==> src/rtl/traffic_timing_pkg.sv <==
// rtl/traffic_timing_pkg.sv - shared encodings and state type for the traffic light interval timer
package traffic_timing_pkg;

   localparam logic [1:0] INT_BASE     = 2'b00;
   localparam logic [1:0] INT_EXT      = 2'b01;
   localparam logic [1:0] INT_YEL      = 2'b10;
   localparam logic [1:0] SEL_DEFAULTS = 2'b11;

   typedef enum logic [1:0] {
      IDLE,
      COUNT,
      DONE
   } timer_state_t;

   // The unused request code 11 falls back to the base interval.
   function automatic logic [1:0] canon_interval(input logic [1:0] sel);
      return (sel == SEL_DEFAULTS) ? INT_BASE : sel;
   endfunction

endpackage

==> src/rtl/one_hz_prescaler.sv <==
// rtl/one_hz_prescaler.sv - free-running divide-by-TICK_DIV counter with synchronous clear
module one_hz_prescaler #(
   parameter int TICK_DIV = 50000000
) (
   input  logic clk,
   input  logic reset,
   input  logic clear,
   output logic tick
);

   localparam int                CNT_W = $clog2(TICK_DIV);
   localparam logic [CNT_W-1:0]  LAST  = CNT_W'(TICK_DIV - 1);

   logic [CNT_W-1:0] count;

   always_ff @(posedge clk) begin
      if (!reset || clear) begin
         count <= '0;
      end else if (count == LAST) begin
         count <= '0;
      end else begin
         count <= count + CNT_W'(1);
      end
   end

   // Combinational: high in the last count of each second, so the wrap edge can act on it.
   assign tick = (count == LAST);

endmodule

==> src/rtl/interval_timer.sv <==
// rtl/interval_timer.sv - programmable interval timer and timing-parameter store
module interval_timer
   import traffic_timing_pkg::*;
#(
   parameter int TICK_DIV = 50000000,
   parameter int VAL_W    = 4,
   parameter int DEF_BASE = 6,
   parameter int DEF_EXT  = 3,
   parameter int DEF_YEL  = 2
) (
   input  logic             clk,
   input  logic             reset,
   input  logic             start_timer,
   input  logic [1:0]       requesting_interval,
   input  logic             reprogram,
   input  logic [1:0]       time_param_sel,
   input  logic [VAL_W-1:0] time_value,
   output logic             expired,
   output logic             busy,
   output logic             one_hz_enable
);

   localparam logic [VAL_W-1:0] DEF_BASE_V = VAL_W'(DEF_BASE);
   localparam logic [VAL_W-1:0] DEF_EXT_V  = VAL_W'(DEF_EXT);
   localparam logic [VAL_W-1:0] DEF_YEL_V  = VAL_W'(DEF_YEL);

   // A zero interval would leave the counter with nothing to count down.
   function automatic logic [VAL_W-1:0] at_least_one(input logic [VAL_W-1:0] v);
      return (v == '0) ? VAL_W'(1) : v;
   endfunction

   logic [VAL_W-1:0] t_base;
   logic [VAL_W-1:0] t_ext;
   logic [VAL_W-1:0] t_yel;
   logic [VAL_W-1:0] sel_value;
   logic [VAL_W-1:0] remaining;
   logic [VAL_W-1:0] remaining_next;
   timer_state_t     state;
   timer_state_t     state_next;
   logic             tick;

   one_hz_prescaler #(
      .TICK_DIV(TICK_DIV)
   ) u_prescaler (
      .clk  (clk),
      .reset(reset),
      .clear(start_timer),
      .tick (tick)
   );

   always_ff @(posedge clk) begin
      if (!reset) begin
         t_base <= DEF_BASE_V;
         t_ext  <= DEF_EXT_V;
         t_yel  <= DEF_YEL_V;
      end else if (reprogram) begin
         case (time_param_sel)
            INT_BASE: t_base <= at_least_one(time_value);
            INT_EXT:  t_ext  <= at_least_one(time_value);
            INT_YEL:  t_yel  <= at_least_one(time_value);
            default: begin
               t_base <= DEF_BASE_V;
               t_ext  <= DEF_EXT_V;
               t_yel  <= DEF_YEL_V;
            end
         endcase
      end
   end

   always_comb begin
      sel_value = t_base;
      case (canon_interval(requesting_interval))
         INT_EXT: sel_value = t_ext;
         INT_YEL: sel_value = t_yel;
         default: sel_value = t_base;
      endcase
   end

   // A start in any state reloads the count, which also drops a pulse that was due on this edge.
   always_comb begin
      state_next     = state;
      remaining_next = remaining;
      if (start_timer) begin
         state_next     = COUNT;
         remaining_next = at_least_one(sel_value);
      end else begin
         case (state)
            COUNT: begin
               if (tick) begin
                  remaining_next = (remaining == '0) ? '0 : remaining - VAL_W'(1);
                  if (remaining <= VAL_W'(1)) begin
                     state_next = DONE;
                  end
               end
            end
            DONE:    state_next = IDLE;
            default: state_next = state;
         endcase
      end
   end

   always_ff @(posedge clk) begin
      if (!reset) begin
         state         <= IDLE;
         remaining     <= '0;
         one_hz_enable <= 1'b0;
      end else begin
         state         <= state_next;
         remaining     <= remaining_next;
         one_hz_enable <= tick && !start_timer;
      end
   end

   assign busy    = (state == COUNT);
   assign expired = (state == DONE);

endmodule
==> config.mk <==
export PLATFORM = ihp-sg13g2
export DESIGN_NAME = interval_timer
export DESIGN_NICKNAME = d
export VERILOG_FILES = /design/src/rtl/traffic_timing_pkg.sv /design/src/rtl/one_hz_prescaler.sv /design/src/rtl/interval_timer.sv
export SDC_FILE = /design/constraint.sdc
export NUM_CORES = 1
export LEC_CHECK = 0
export ABC_CLOCK_PERIOD_IN_PS = 2050
export BUFFER_PORTS_ARGS = -buffer_cell sg13g2_buf_2
export CAP_MARGIN = 20
export CORE_MARGIN = 20
export CORE_UTILIZATION = 45
export CTS_BUF_LIST = sg13g2_buf_16
export DETAILED_ROUTE_END_ITERATION = 16
export SLEW_MARGIN = 30
export SYNTH_ARGS = -nofsm -noshare
export SYNTH_HDL_FRONTEND = slang
export SYNTH_HIERARCHICAL = 1
export SYNTH_SLANG_ARGS = --single-unit
==> constraint.sdc <==
create_clock -name clk -period 2.05 [get_ports clk]
set_clock_uncertainty 0.05 [all_clocks]
set_input_delay 0.1025 -clock clk [delete_from_list [all_inputs] [get_ports clk]]
set_output_delay 0.1025 -clock clk [all_outputs]
set_load 0.02 [all_outputs]
-- After elaboration in Yosys (flattened, before gate mapping)
Cells that the tools add are included.
Widths: inputs -> output; s select.
- register bits: 45
- latch bits: 0
- RAM bits: 0
- ROM bits: 0
- input port bits: 12
- output and inout bits: 3
- word-level logic and storage cells: 65
- memories: 0
- add/subtract/negate cells: 2
- multipliers: 0
- divide/modulo/power cells: 0
- $lt $le $gt $ge: 1
- equal/unequal tests: 12
- shift-type cells: 0
- mux-type cells: 15
- bitwise logic cells: 4
- reductions and logical operators: 23
- operator list (operator ; count):
    $pmux 4 s2 ; 4
    $add 26x1->26 const B ; 1
    $eq 26x26->1 const B ; 1
    $mux 4 ; 6
    $logic_not 4->1 ; 3
    $reduce_or 2->1 ; 5
    $eq 2x2->1 const B ; 4
    $reduce_and 2->1 ; 4
    $eq 2x1->1 const B ; 3
    $mux 2 ; 3
    $ne 3x2->1 const B ; 2
    $reduce_and 3->1 ; 2
    $reduce_bool 2->1 ; 3
    $le 4x1->1 const B ; 1
    $ne 2x1->1 const B ; 2
    $not 1->1 ; 4
    $pmux 2 s2 ; 1
    $sub 4x1->4 const B ; 1
    $reduce_bool 3->1 ; 1
    $logic_not 1->1 ; 2
    $logic_not 2->1 ; 1
    $logic_and 1x1->1 ; 1
    $logic_or 1x1->1 ; 1
    $mux 1 ; 1

-- Logic depth before layout (Yosys ltp)
Gate-level depths: netlist (run 1).
- depth after elaboration: 7
- mapped depth: 9
- gate-level depth less buffers: 8

-- Cells and area by module
The synthesis (run 1) kept the hierarchy.
- by module, submodules not included (module ; instances ; cells each ; area each (um^2)):
    one_hz_prescaler ; 1 ; 130 ; 2382.3
    interval_timer ; 1 ; 130 ; 1935.6

-- Worst setup path before layout (run 1)
Ideal clock, no wire load.
- path type: register -> register
- start: register u_prescaler.count[12]
- end: register remaining[0]
- setup time: 128 ps
- arrival time: 1267 ps
- path slack: 605 ps
- cell stages (with the launch flop): 10
- buffers on the path: 1
- clock period less this slack: 1445 ps
- path through: dfrbpq_1 -> and4_1 -> buf_2 -> and2_2 -> and4_1 -> nand3b_1 -> or2_2 -> o21ai_1 -> a22oi_1 -> o21ai_1
- cells in the longest elaborated chain, start to end: 3
- ends and longest elaborated chain (element ; line ; text):
    from (decl) ; one_hz_prescaler.sv:14 ; logic [CNT_W-1:0] count;
    from (signal assigned) ; one_hz_prescaler.sv:22 ; count <= count + CNT_W'(1);
    $eq 26x26->1 ; one_hz_prescaler.sv:27 ; assign tick = (count == LAST);
    via tick ; interval_timer.sv:40 ; logic tick;
    $reduce_bool 2->1 (no source line) ; - ;
    $reduce_and 2->1 (no source line) ; - ;
    to (signal assigned) ; interval_timer.sv:109 ; remaining <= remaining_next;
    to (decl) ; interval_timer.sv:36 ; logic [VAL_W-1:0] remaining;
The timed path passes the listed nets, and every way through them passes these cells.
A chain may end at the register's enable or synchronous reset.

-- Worst setup path in the final report (run 1)
Ends and elaborated chain as after synthesis.

==> impl_metrics.py, run 1 <==
metrics = {
    "run_status": {
        "outcome": "completed",
    },
    "sta": {
        "timing_max_transition_violations_final": 0,
        "rsz0062_at_grt": "false",
        "tightest_slew_ns": 0.351,
        "max_transition_margin_pct": 86.0,
        "finalCriticalPeriod_ns": 1.66,
        "setup_slack_ns": 0.395,
        "fmaxAchievable_mhz": 604,
        "report.final.setup_viol": 0,
        "fin_crit_sh_pct": 80.8,
        "final.setup.tns_ns": 0,
        "hold_viol": 0,
        "drv_fanout": 0,
    },
    "setup_path": {
        "crit_fanout": 7,
        "cp-end-kind": "flip-flop",
        "critical_path.top_delay_family": "simple AND/OR/NAND/NOR gates",
        "worst_setup_path_start_kind": "flip-flop",
        "crit_slowest_cell": "sg13g2_and4_1",
        "critical_path.reg2reg.startpoint": "u_prescaler/count[12]",
        "timing.reg2reg.worst_path_depth": 8,
        "crit_arrival_ns": 1.64,
        "critical_path.max_stage_delay_ns": 0.25,
        "path_buf_inv": 0,
        "rrSetupSlack_ns": 0.39,
        "crit_required_ns": 2.03,
        "reg2reg_to": "remaining[0]",
        "timing_worst_setup_path_type": "reg -> reg",
        "path_cells": "and4_1 -> and2_2 -> and4_1 -> nand3b_1 -> or2_2 -> o21ai_1 -> a22oi_1 -> o21ai_1",
    },
    "yosys": {
        "netlist_area_mm2": 0.00432,
        "post_synthesis_register_bit_count": 45,
        "synthCells": 260,
        "synth_top_flop_cell": "sg13g2_dfrbpq_1",
        "syn_avg_cell_area_um2": 16.6,
        "synthDistinctLibCells": 33,
        "seq_area_frac_synth_pct": 51.1,
        "synth.yosys.warnings": 4,
    },
    "power": {
        "switchingPower_w": 0.000330,
        "switching_fraction_of_total_power_pct": 15.0,
        "worst_case_vdd_ir_drop_mv": 8.08,
        "p_leak_nw": 278,
        "power_density_mw_per_mm2": 429,
        "power.share.combinational_pct": 3.6,
        "power.clock.fraction_pct": 41.6,
        "power.sequential.fraction_pct": 54.8,
        "internal-power_w": 0.00187,
    },
    "cts": {
        "cts_inserted_buffers": 9,
        "post_cts_hold_buffer_count": 0,
        "tritoncts": "built",
        "post_cts_setup_inserts": 0,
        "clock_tree.htree_level_count": 3,
        "skew_pair_late_insertion_delay_ns": 0.16,
        "cts-root-buf": "sg13g2_buf_16",
        "cts_resized": 0,
        "max-clock-path-buffers": 2,
        "clock_sinks": 45,
        "clk_pin_slew_ns": 0.02,
    },
    "detailed_routing": {
        "number_of_drc_markers_after_the_initial_detailed_route_iteration": 93,
        "drt_first_pass_iters": 4,
        "viasPerCell": 5.37,
        "routed_wire_length_mm": 6.10,
        "routed_length_per_instance_um": 18.6,
        "vias": 1760,
        "ant_nets": 0,
        "post-route-drc-count": 0,
    },
    "job": {
        "drv.max_cap_violation_count": 0,
    },
    "finish": {
        "insertedDiodeCount": 0,
        "share_of_layout_cells_above_drive_strength_1_pct": 9.15,
        "area_growth_pct": 18.7,
        "final_nets": 339,
    },
    "global_route": {
        "antenna_found_initial": 0,
        "grt_start_max_net_pins": 9,
        "globalRoute.totalOverflow": 0,
        "first_global_vias": 1804,
        "grtUsageTotal_pct": 4.67,
        "grt_pass1_wl_mm": 10.2,
    },
    "placement": {
        "port_buffers": 14,
        "dp_hpwl_mm": 4.68,
        "dp_worst_setup_slack_ns": 0.420,
        "place.gp.congestion": 0.522,
    },
    "hold_path": {
        "hold_path.class": "in -> reg",
        "worst_hold_path.endpoint": "state[0]",
        "hold_depth": 3,
        "timing.hold.worst.start": "start_timer",
    },
    "die": {
        "rows": 25,
        "floorplan.tapcells": 0,
        "die-area_mm2": 0.0190,
        "boundaryPins": 15,
        "die_height_um": 138,
        "design.core.area_mm2": 0.00921,
        "chipWidth_um": 138,
        "effective_utilization_at_floorplan_pct": 46.9,
    },
}
## state kept, by name (all words and copies together) (netlist names)
signal             count
state                  2
t_base                 4
t_yel                  4
remaining              4
t_ext                  4
one_hz_enable          1
u_prescaler/count     26
## layout by cell type (no fill, tap or decap)
cell and instances:
sg13g2_dfrbpq_1 45, sg13g2_buf_2 14, sg13g2_buf_16 9, sg13g2_nor4_1 2, sg13g2_a21oi_1 14, sg13g2_nand2b_1 6
sg13g2_nand2_1 16, sg13g2_nor2b_1 14, sg13g2_a22oi_1 10, sg13g2_o21ai_1 10, sg13g2_nor3_1 8, sg13g2_nor4_2 1
sg13g2_or2_2 1, sg13g2_nor3_2 1, sg13g2_and3_1 2, sg13g2_nor2_2 2, sg13g2_buf_1 11, sg13g2_and2_1 9
sg13g2_nand3_1 10, sg13g2_mux2_1 2, sg13g2_or2_1 2, sg13g2_nor2_1 33, sg13g2_and4_1 5, sg13g2_nand3b_1 3
sg13g2_a221oi_1 2, sg13g2_and2_2 1, sg13g2_inv_1 16, sg13g2_xor2_1 15, sg13g2_nand4_1 8, sg13g2_xnor2_1 10
sg13g2_nand2_2 1, sg13g2_tiehi 45
## power by group through the flow
| stage | Clock, W | Sequential (W) | Combinational, W |
|---|---|---|---|
| final | 0.000915 | 0.00120 | 0.0000788 |
| after global routing | 0.000959 | 0.00120 | 0.0000891 |
| after CTS | 0.000931 | 0.00120 | 0.0000777 |
| after detailed placement | 0 | 0.00121 | 0.0000771 |
| after global placement | 0 | 0.00121 | 0.0000770 |
| after floorplan | 0 | 0.00121 | 0.0000605 |
## layer usage
metal   routed length [um]  vias to the layer above  track usage [%]
Metal1                   -                     1002                -
Metal2                3160                      756             11.1
Metal3                2940                        2             7.91
Metal4                   3                        0                0
Metal5                   0                        -                0
## cell usage after synthesis (8+ instances only)
cell	number	share of area (%)
sg13g2_a21oi_1	14	2.9
sg13g2_a22oi_1	10	2.5
sg13g2_and2_1	9	1.9
sg13g2_dfrbpq_1	45	51
sg13g2_inv_1	13	1.6
sg13g2_nand2_1	16	2.7
sg13g2_nand3_1	10	2.1
sg13g2_nand4_1	8	2.0
sg13g2_nor2_1	33	5.5
sg13g2_nor2b_1	14	2.9
sg13g2_nor3_1	8	1.7
sg13g2_o21ai_1	10	2.1
sg13g2_xnor2_1	10	3.4
sg13g2_xor2_1	15	5.0
## worst max-delay path by stage
| stage | start | end | slack [ns] | cells past startpoint |
|---|---|---|---|---|
| after floorplan | u_prescaler/count[12] | remaining[0] | 0.61 | 9 |
| after global placement | u_prescaler/count[12] | remaining[0] | 0.49 | 8 |
| after detailed placement | u_prescaler/count[12] | remaining[0] | 0.42 | 8 |
| after CTS | u_prescaler/count[12] | remaining[0] | 0.40 | 8 |
| after global routing | u_prescaler/count[12] | remaining[0] | 0.29 | 8 |
| final | u_prescaler/count[12] | remaining[0] | 0.39 | 8 |
## kinds of logic after synthesis
| group | after synthesis | synth area share [%] |
|---|---|---|
| AO/OA/AOI/OAI | 36 | 8.23 |
| XOR/XNOR | 25 | 8.40 |
| buffers and inverters | 25 | 4.79 |
| flip-flops | 45 | 51.1 |
| multiplexers | 2 | 0.840 |
| other | 2 | 0.336 |
| AND/OR/NAND/NOR | 125 | 26.3 |
## worst min-delay path, delay by kind of cell
kind	cells	cell delay [ns]
and+or+nand+nor	1	0.03
AOI/OAI and AO/OA	1	0.05
buffers and inverters	1	0.07
## through the flow
stage | utilization [%] | instance area [um^2] | hold WS, ns | std cells | power, W
final | 55.7 | 5130 | 0.0706 | 328 | 0.00220
after global routing | 55.7 | 5130 | 0.0793 | 328 | 0.00225
after CTS | 55.7 | 5130 | 0.0608 | 328 | 0.00221
after detailed placement | 51.1 | 4700 | 0.234 | 316 | 0.00129
after global placement | 51.1 | 4700 | 0.233 | 316 | 0.00129
after floorplan | - | 4630 | 0.204 | 303 | 0.00127
## layout make-up
class                   instances  area (um^2)
clock buffers                   9          408
clock inverters                 3         16.3
fillers                       515         4080
inverters                      13         70.8
multi-input cells             188         1890
flip-flops and latches         45         2200
tie cells                      45          327
repair buffers                 25          207
Power figures use the tool's default switching activity.
==> run 2, diff against run 1 <==
ABC_AREA = 1   (was not set)
ABC_CLOCK_PERIOD_IN_PS = 1400   (was 2050)
PLACE_DENSITY = 0.66   (was not set)
clock period = 1.4 ns   (was 2.05 ns; I/O delays follow)
==> run 2 against run 1 <==
Effect of this change: the flow now finishes with violations (setup timing); largest power group unchanged; critical endpoint is now u_prescaler/count[14]; first-iteration DRC count grew 1.1%; critical path depth rose by 5; wire length increased by 13%; critical path type unchanged; cell count rose by 22%; combinational power up 100%; sequential power up 48%; maximum frequency is 14% higher; worst hold slack lost 0.0043 ns; area after synthesis grew 0.59%; die area rose by 0.41%.
==> impl_metrics.py, run 2 <==
metrics = {
    "placement": {
        "port_buffers": 14,
        "dp_hpwl_mm": 5.17,
        "place.gp.congestion": 0.464,
        "dp_worst_setup_slack_ns": -0.0533,
    },
    "sta": {
        "fmaxAchievable_mhz": 691,
        "fin_crit_sh_pct": 103,
        "drv_fanout": 0,
        "finalCriticalPeriod_ns": 1.45,
        "tightest_slew_ns": 0.372,
        "hold_viol": 0,
        "setup_slack_ns": -0.0472,
        "rsz0062_at_grt": "true",
        "finalHoldWorstSlack_ns": 0.0663,
        "report.final.setup_viol": 7,
        "timing_max_transition_violations_final": 0,
        "max_transition_margin_pct": 85.1,
    },
    "run_status": {
        "violations": "setup timing",
        "outcome": "finished with violations",
    },
    "global_route": {
        "first_global_vias": 2115,
        "grt_pass1_wl_mm": 11.6,
        "globalRoute.totalOverflow": 0,
        "antenna_found_initial": 0,
        "grtUsageTotal_pct": 5.27,
        "grt_start_max_net_pins": 9,
    },
    "cts": {
        "cts-root-buf": "sg13g2_buf_16",
        "skew_pair_late_insertion_delay_ns": 0.16,
        "clk_pin_slew_ns": 0.02,
        "max-clock-path-buffers": 2,
        "clock_tree.htree_level_count": 3,
        "clock_sinks": 45,
        "tritoncts": "built",
        "cts_inserted_buffers": 9,
    },
    "setup_path": {
        "crit_arrival_ns": 1.43,
        "timing_worst_setup_path_type": "reg -> reg",
        "crit_fanout": 3,
        "critical_path.top_delay_family": "simple AND/OR/NAND/NOR gates",
        "path_cells": "nand2_2 -> nor2b_2 -> nand3_1 -> buf_4 -> nor3_2 -> nand2_2 -> buf_4 -> nor2_2 -> nand2_2 -> buf_2 -> nor2_2 -> nor2_2 -> nor3_2",
        "crit_required_ns": 1.39,
        "crit_slowest_cell": "sg13g2_dfrbpq_2",
        "critical_path.max_stage_delay_ns": 0.18,
        "cp-end-kind": "flip-flop",
        "worst_setup_path_start_kind": "flip-flop",
        "path_buf_inv": 3,
    },
    "die": {
        "effective_utilization_at_floorplan_pct": 46.9,
        "design.core.area_mm2": 0.00925,
        "rows": 25,
        "floorplan.tapcells": 0,
        "chipWidth_um": 138,
        "boundaryPins": 15,
        "die_height_um": 138,
        "die-area_mm2": 0.0191,
    },
    "yosys": {
        "synth_top_flop_cell": "sg13g2_dfrbpq_1",
        "syn_avg_cell_area_um2": 14.6,
        "synthDistinctLibCells": 28,
        "synth.yosys.warnings": 4,
        "post_synthesis_register_bit_count": 45,
        "synthCells": 298,
        "synthMostInstantiatedCell": "sg13g2_nor2_1",
        "synth_top_cells_by_count": "sg13g2_nor2_1, sg13g2_dfrbpq_1, sg13g2_nand2_1, sg13g2_inv_1, sg13g2_nor3_1",
        "post-synth-top-area-fraction_pct": 50.8,
        "synthTopCellsByArea": "sg13g2_dfrbpq_1, sg13g2_nor2_1, sg13g2_nand2_1",
        "netlist.top_cell.by_area": "sg13g2_dfrbpq_1",
        "seq_area_frac_synth_pct": 50.8,
        "netlist_area_mm2": 0.00434,
    },
    "detailed_routing": {
        "routed_wire_length_mm": 6.91,
        "routed_length_per_instance_um": 17.3,
        "post-route-drc-count": 0,
        "viasPerCell": 5.03,
        "vias": 2005,
        "number_of_drc_markers_after_the_initial_detailed_route_iteration": 94,
        "drt_first_pass_iters": 4,
        "ant_nets": 0,
    },
    "hold_path": {
        "hold_path.class": "in -> reg",
    },
    "finish": {
        "biggest_register": "u_prescaler/count",
        "insertedDiodeCount": 0,
        "most_frequent_standard_cell_in_the_layout_excluding_fill_and_tap_cells": "sg13g2_tiehi",
        "n_fill_cell": 521,
        "largest_reg_flops": 26,
        "final_cell_mix": "sg13g2_tiehi, sg13g2_dfrbpq_1, sg13g2_nor2_1",
        "final_nets": 410,
        "share_of_layout_cells_above_drive_strength_1_pct": 19.3,
        "area_growth_pct": 28.8,
    },
    "job": {
        "drv.max_cap_violation_count": 0,
    },
    "power": {
        "p_leak_nw": 252,
        "power_density_mw_per_mm2": 585,
        "worst_case_vdd_ir_drop_mv": 9.25,
    },
}
[run 2: cell count changes after synthesis, moves of 6 or more]
cell            before  now
sg13g2_xor2_1       15    2
sg13g2_nor2_2        2    8
sg13g2_xnor2_1      10    3
sg13g2_and2_1        9    1
sg13g2_a21oi_1      14   20
sg13g2_nor2b_1      14    8
sg13g2_nor3_1        8   25
sg13g2_nand2_1      16   43
sg13g2_nor2_1       33   47
sg13g2_inv_1        13   37
sg13g2_a22oi_1      10    4
[run 2: area by class of cell]
| type | count | area [um^2] | share of cell area, % |
|---|---|---|---|
| clock buffer | 9 | 408 | 7.30 |
| clock inverter | 3 | 16.3 | 0.292 |
| timing repair buffer | 50 | 455 | 8.14 |
| inverter | 40 | 225 | 4.02 |
| tie | 45 | 327 | 5.84 |
| multi-input combinational | 207 | 1960 | 35.0 |
| sequential | 45 | 2210 | 39.5 |
[run 2: metrics by stage]
stage / utilization (%) / power (W) / area (um^2) / TNS [ns] / std cells
after global routing: 60.5 / 0.00337 / 5600 / -1.69 / 399
after CTS: 58.7 / 0.00329 / 5430 / 0 / 390
after floorplan: - / 0.00189 / 4670 / 0 / 341
final: 60.5 / 0.00327 / 5600 / -0.165 / 399
after detailed placement: 53.8 / 0.00194 / 4980 / -0.153 / 375
after global placement: 53.8 / 0.00194 / 4980 / -0.0102 / 375
[run 2: kinds of logic (layout without fill, tap and decap cells)]
| family | after synthesis | after routing | synth area share, % |
|---|---|---|---|
| DFF | 45 | 45 | 50.8 |
| AOI/OAI and AO/OA | 31 | 31 | 6.76 |
| buffers and inverters | 44 | 102 | 6.27 |
| and+or+nand+nor | 171 | 171 | 34.2 |
| other | 2 | 45 | 0.334 |
| xor gates and xnor gates | 5 | 5 | 1.67 |
[run 2: final timing paths]
check	from	cells after the start	slack, ns	endpoint
setup reg to reg	u_prescaler/count[0]	13	-0.05	u_prescaler/count[14]
hold reg to reg	u_prescaler/count[20]	2	0.24	u_prescaler/count[20]
hold / removal	reset	2	0.07	t_yel[1]
setup / recovery	u_prescaler/count[0]	13	-0.05	u_prescaler/count[14]
[run 2: report_power, final]
part           internal [W]  switching, W
logic             0.0000629     0.0000947
registers           0.00176     0.0000156
clock network      0.000939      0.000396
total               0.00277      0.000507
[run 2: layer usage]
layer	wire length (um)	track usage [%]
Metal3	2990	8.44
Metal5	0	0
Metal2	3860	13.2
Metal4	67	0
[run 2: timing repair]
action	4_1_cts	5_1_grt
endpoints found under the setup margin	10	32
resized for setup	0	19
pin swaps	4	11
hold buffers	0	0
hold endpoints to repair	0	0
setup buffers	3	10
==> run 3, diff against run 2 <==
BUFFER_PORTS_ARGS = not set   (was -buffer_cell sg13g2_buf_2)
CORE_UTILIZATION = 56   (was 45)
DONT_BUFFER_PORTS = 1   (was not set)
PLACE_DENSITY = 0.78   (was 0.66)
==> run 3 against run 2 <==
Effect of this change: the run still ends with setup timing unresolved; largest power group unchanged; power fell by 0.76%; combinational power decreased by 8%; sequential power about the same.
==> impl_metrics.py, run 3 (synthesis gave the netlist of run 2 again) <==
metrics = {
    "detailed_routing": {
        "vias": 2117,
        "routed_length_per_instance_um": 19.2,
        "ant_nets": 0,
        "number_of_drc_markers_after_the_initial_detailed_route_iteration": 78,
        "post-route-drc-count": 0,
        "routed_wire_length_mm": 7.37,
        "drt_first_pass_iters": 4,
        "viasPerCell": 5.51,
    },
    "sta": {
        "drv_fanout": 0,
        "fin_crit_sh_pct": 102,
        "finalCriticalPeriod_ns": 1.43,
        "max_transition_margin_pct": 86.1,
        "tightest_slew_ns": 0.348,
        "finalHoldWorstSlack_ns": 0.0149,
        "hold_viol": 0,
        "report.final.setup_viol": 1,
        "timing_max_transition_violations_final": 0,
        "rsz0062_at_grt": "true",
        "fmaxAchievable_mhz": 701,
        "setup_slack_ns": -0.0266,
        "final.setup.tns_ns": -0.0266,
    },
    "power": {
        "switchingPower_w": 0.000487,
        "power.share.combinational_pct": 4.5,
        "internal-power_w": 0.00276,
        "power.clock.fraction_pct": 40.7,
        "design_power_total_w": 0.00325,
        "worst_case_vdd_ir_drop_mv": 5.67,
        "switching_fraction_of_total_power_pct": 15.0,
        "p_leak_nw": 151,
        "power.sequential.fraction_pct": 54.8,
        "power_density_mw_per_mm2": 595,
    },
    "finish": {
        "share_of_layout_cells_above_drive_strength_1_pct": 14.8,
        "area_growth_pct": 25.6,
        "biggest_register": "u_prescaler/count",
        "final_nets": 395,
        "final_core_util_pct": 74.7,
        "largest_reg_flops": 26,
        "final_cell_mix": "sg13g2_tiehi, sg13g2_nor2_1, sg13g2_dfrbpq_1",
        "insertedDiodeCount": 0,
        "most_frequent_standard_cell_in_the_layout_excluding_fill_and_tap_cells": "sg13g2_tiehi",
    },
    "cts": {
        "cts-root-buf": "sg13g2_buf_16",
        "skew_pair_late_insertion_delay_ns": 0.16,
        "clock_tree.htree_level_count": 3,
        "clock_sinks": 45,
        "clk_pin_slew_ns": 0.02,
        "tritoncts": "built",
        "max-clock-path-buffers": 2,
        "cts_inserted_buffers": 9,
    },
    "die": {
        "boundaryPins": 15,
        "rows": 22,
        "chipWidth_um": 128,
        "effective_utilization_at_floorplan_pct": 59.5,
        "die-area_mm2": 0.0164,
        "floorplan.tapcells": 0,
        "design.core.area_mm2": 0.00730,
        "die_height_um": 128,
    },
    "placement": {
        "dp_worst_setup_slack_ns": -0.0138,
        "dp_hpwl_mm": 5.04,
        "place.gp.congestion": 0.473,
        "port_buffers": 0,
    },
    "global_route": {
        "grtUsageTotal_pct": 6.62,
        "grt_pass1_wl_mm": 12.1,
        "first_global_vias": 2048,
        "globalRoute.totalOverflow": 0,
        "grt_start_max_net_pins": 9,
        "antenna_found_initial": 0,
    },
    "setup_path": {
        "startpoint": "u_prescaler/count[0]",
        "timing.reg2reg.worst_path_depth": 13,
        "worst_setup_path_start_kind": "flip-flop",
        "cp-end-kind": "flip-flop",
        "worstSetupEndpoint": "remaining[0]",
        "reg2reg_to": "remaining[0]",
        "rrSetupSlack_ns": -0.03,
        "critical_path.reg2reg.startpoint": "u_prescaler/count[0]",
        "timing_worst_setup_path_type": "reg -> reg",
        "crit_required_ns": 1.39,
        "crit_fanout": 6,
        "crit_arrival_ns": 1.41,
    },
    "hold_path": {
        "hold_depth": 2,
        "hold_path.class": "in -> reg",
    },
    "job": {
        "drv.max_cap_violation_count": 0,
    },
    "run_status": {
        "outcome": "finished with violations",
        "violations": "setup timing",
    },
}
run 3: changes by cell type in the layout (fill, tap and decap cells not counted), moves of 2 or more:
cell                  previous run  this run
sg13g2_nor2_2                   13        11
sg13g2_nor2_1                   42        44
sg13g2_buf_2                    16         2
sg13g2_dlygate4sd3_1             0         5
sg13g2_buf_1                    29        25
run 3: layout make-up:
| type | count | area, um^2 |
|---|---|---|
| repair buffers | 35 | 343 |
| fillers | 303 | 1850 |
| tie cells | 45 | 327 |
| clock buffers | 9 | 408 |
| flip-flops and latches | 45 | 2210 |
| multi-input cells | 207 | 1930 |
| clock inverters | 3 | 16.3 |
| inverters | 40 | 227 |
run 3: how the worst min path moves through the flow:
| stage | startpoint | endpoint | slack (ns) |
|---|---|---|---|
| floorplan | reset | t_base[1] | 0.09 |
| global route | time_value[3] | t_base[3] | 0.02 |
| global placement | reset | t_base[1] | 0.1 |
| detailed placement | reset | t_base[2] | 0.1 |
| finish | time_value[3] | t_base[3] | 0.01 |
| CTS | time_value[3] | t_base[3] | 0.0005 |
run 3: stage by stage:
step	cell area, um^2	cells
after global placement	4820	358
after CTS	5350	377
after floorplan	4670	341
after detailed placement	4820	358
after global routing	5460	384
final	5460	384
run 3: timing repair:
item | CTS | global route
hold buffers | 5 | 0
pin swaps | 7 | 9
hold endpoints to repair | 10 | 0
setup buffers | 2 | 9
endpoints found under the setup margin | 8 | 17
resized for setup | 2 | 13
run 3: worst max-delay path, stage by stage (launching register included):
cell and delay, ns:
sg13g2_dfrbpq_2 0.19, sg13g2_nand2_2 0.06, sg13g2_nor2b_2 0.06, sg13g2_nand3_1 0.07, sg13g2_buf_4 0.09, sg13g2_nor2_2 0.06
sg13g2_inv_2 0.04, sg13g2_nor4_2 0.16, sg13g2_inv_2 0.07, sg13g2_nor3_2 0.11, sg13g2_nor2_2 0.10, sg13g2_buf_1 0.08
sg13g2_a21oi_1 0.06, sg13g2_nor2b_1 0.10
run 3: power by group through the flow:
stage | clock network, W | registers, W | logic, W
after detailed placement | 0 | 0.00179 | 0.000126
after global routing | 0.00140 | 0.00178 | 0.000165
final | 0.00132 | 0.00178 | 0.000146
after CTS | 0.00135 | 0.00178 | 0.000139
after global placement | 0 | 0.00179 | 0.000125
after floorplan | 0 | 0.00179 | 0.000106
run 3: metal layers:
| metal | part of all wire [%] | vias up | wire [um] | track usage, % |
|---|---|---|---|---|
| Metal1 | - | 1124 | - | - |
| Metal2 | 54 | 926 | 3950 | 17.5 |
| Metal3 | 43 | 67 | 3140 | 9.94 |
| Metal4 | 3.8 | 0 | 283 | 0 |
| Metal5 | 0 | - | 0 | 0 |
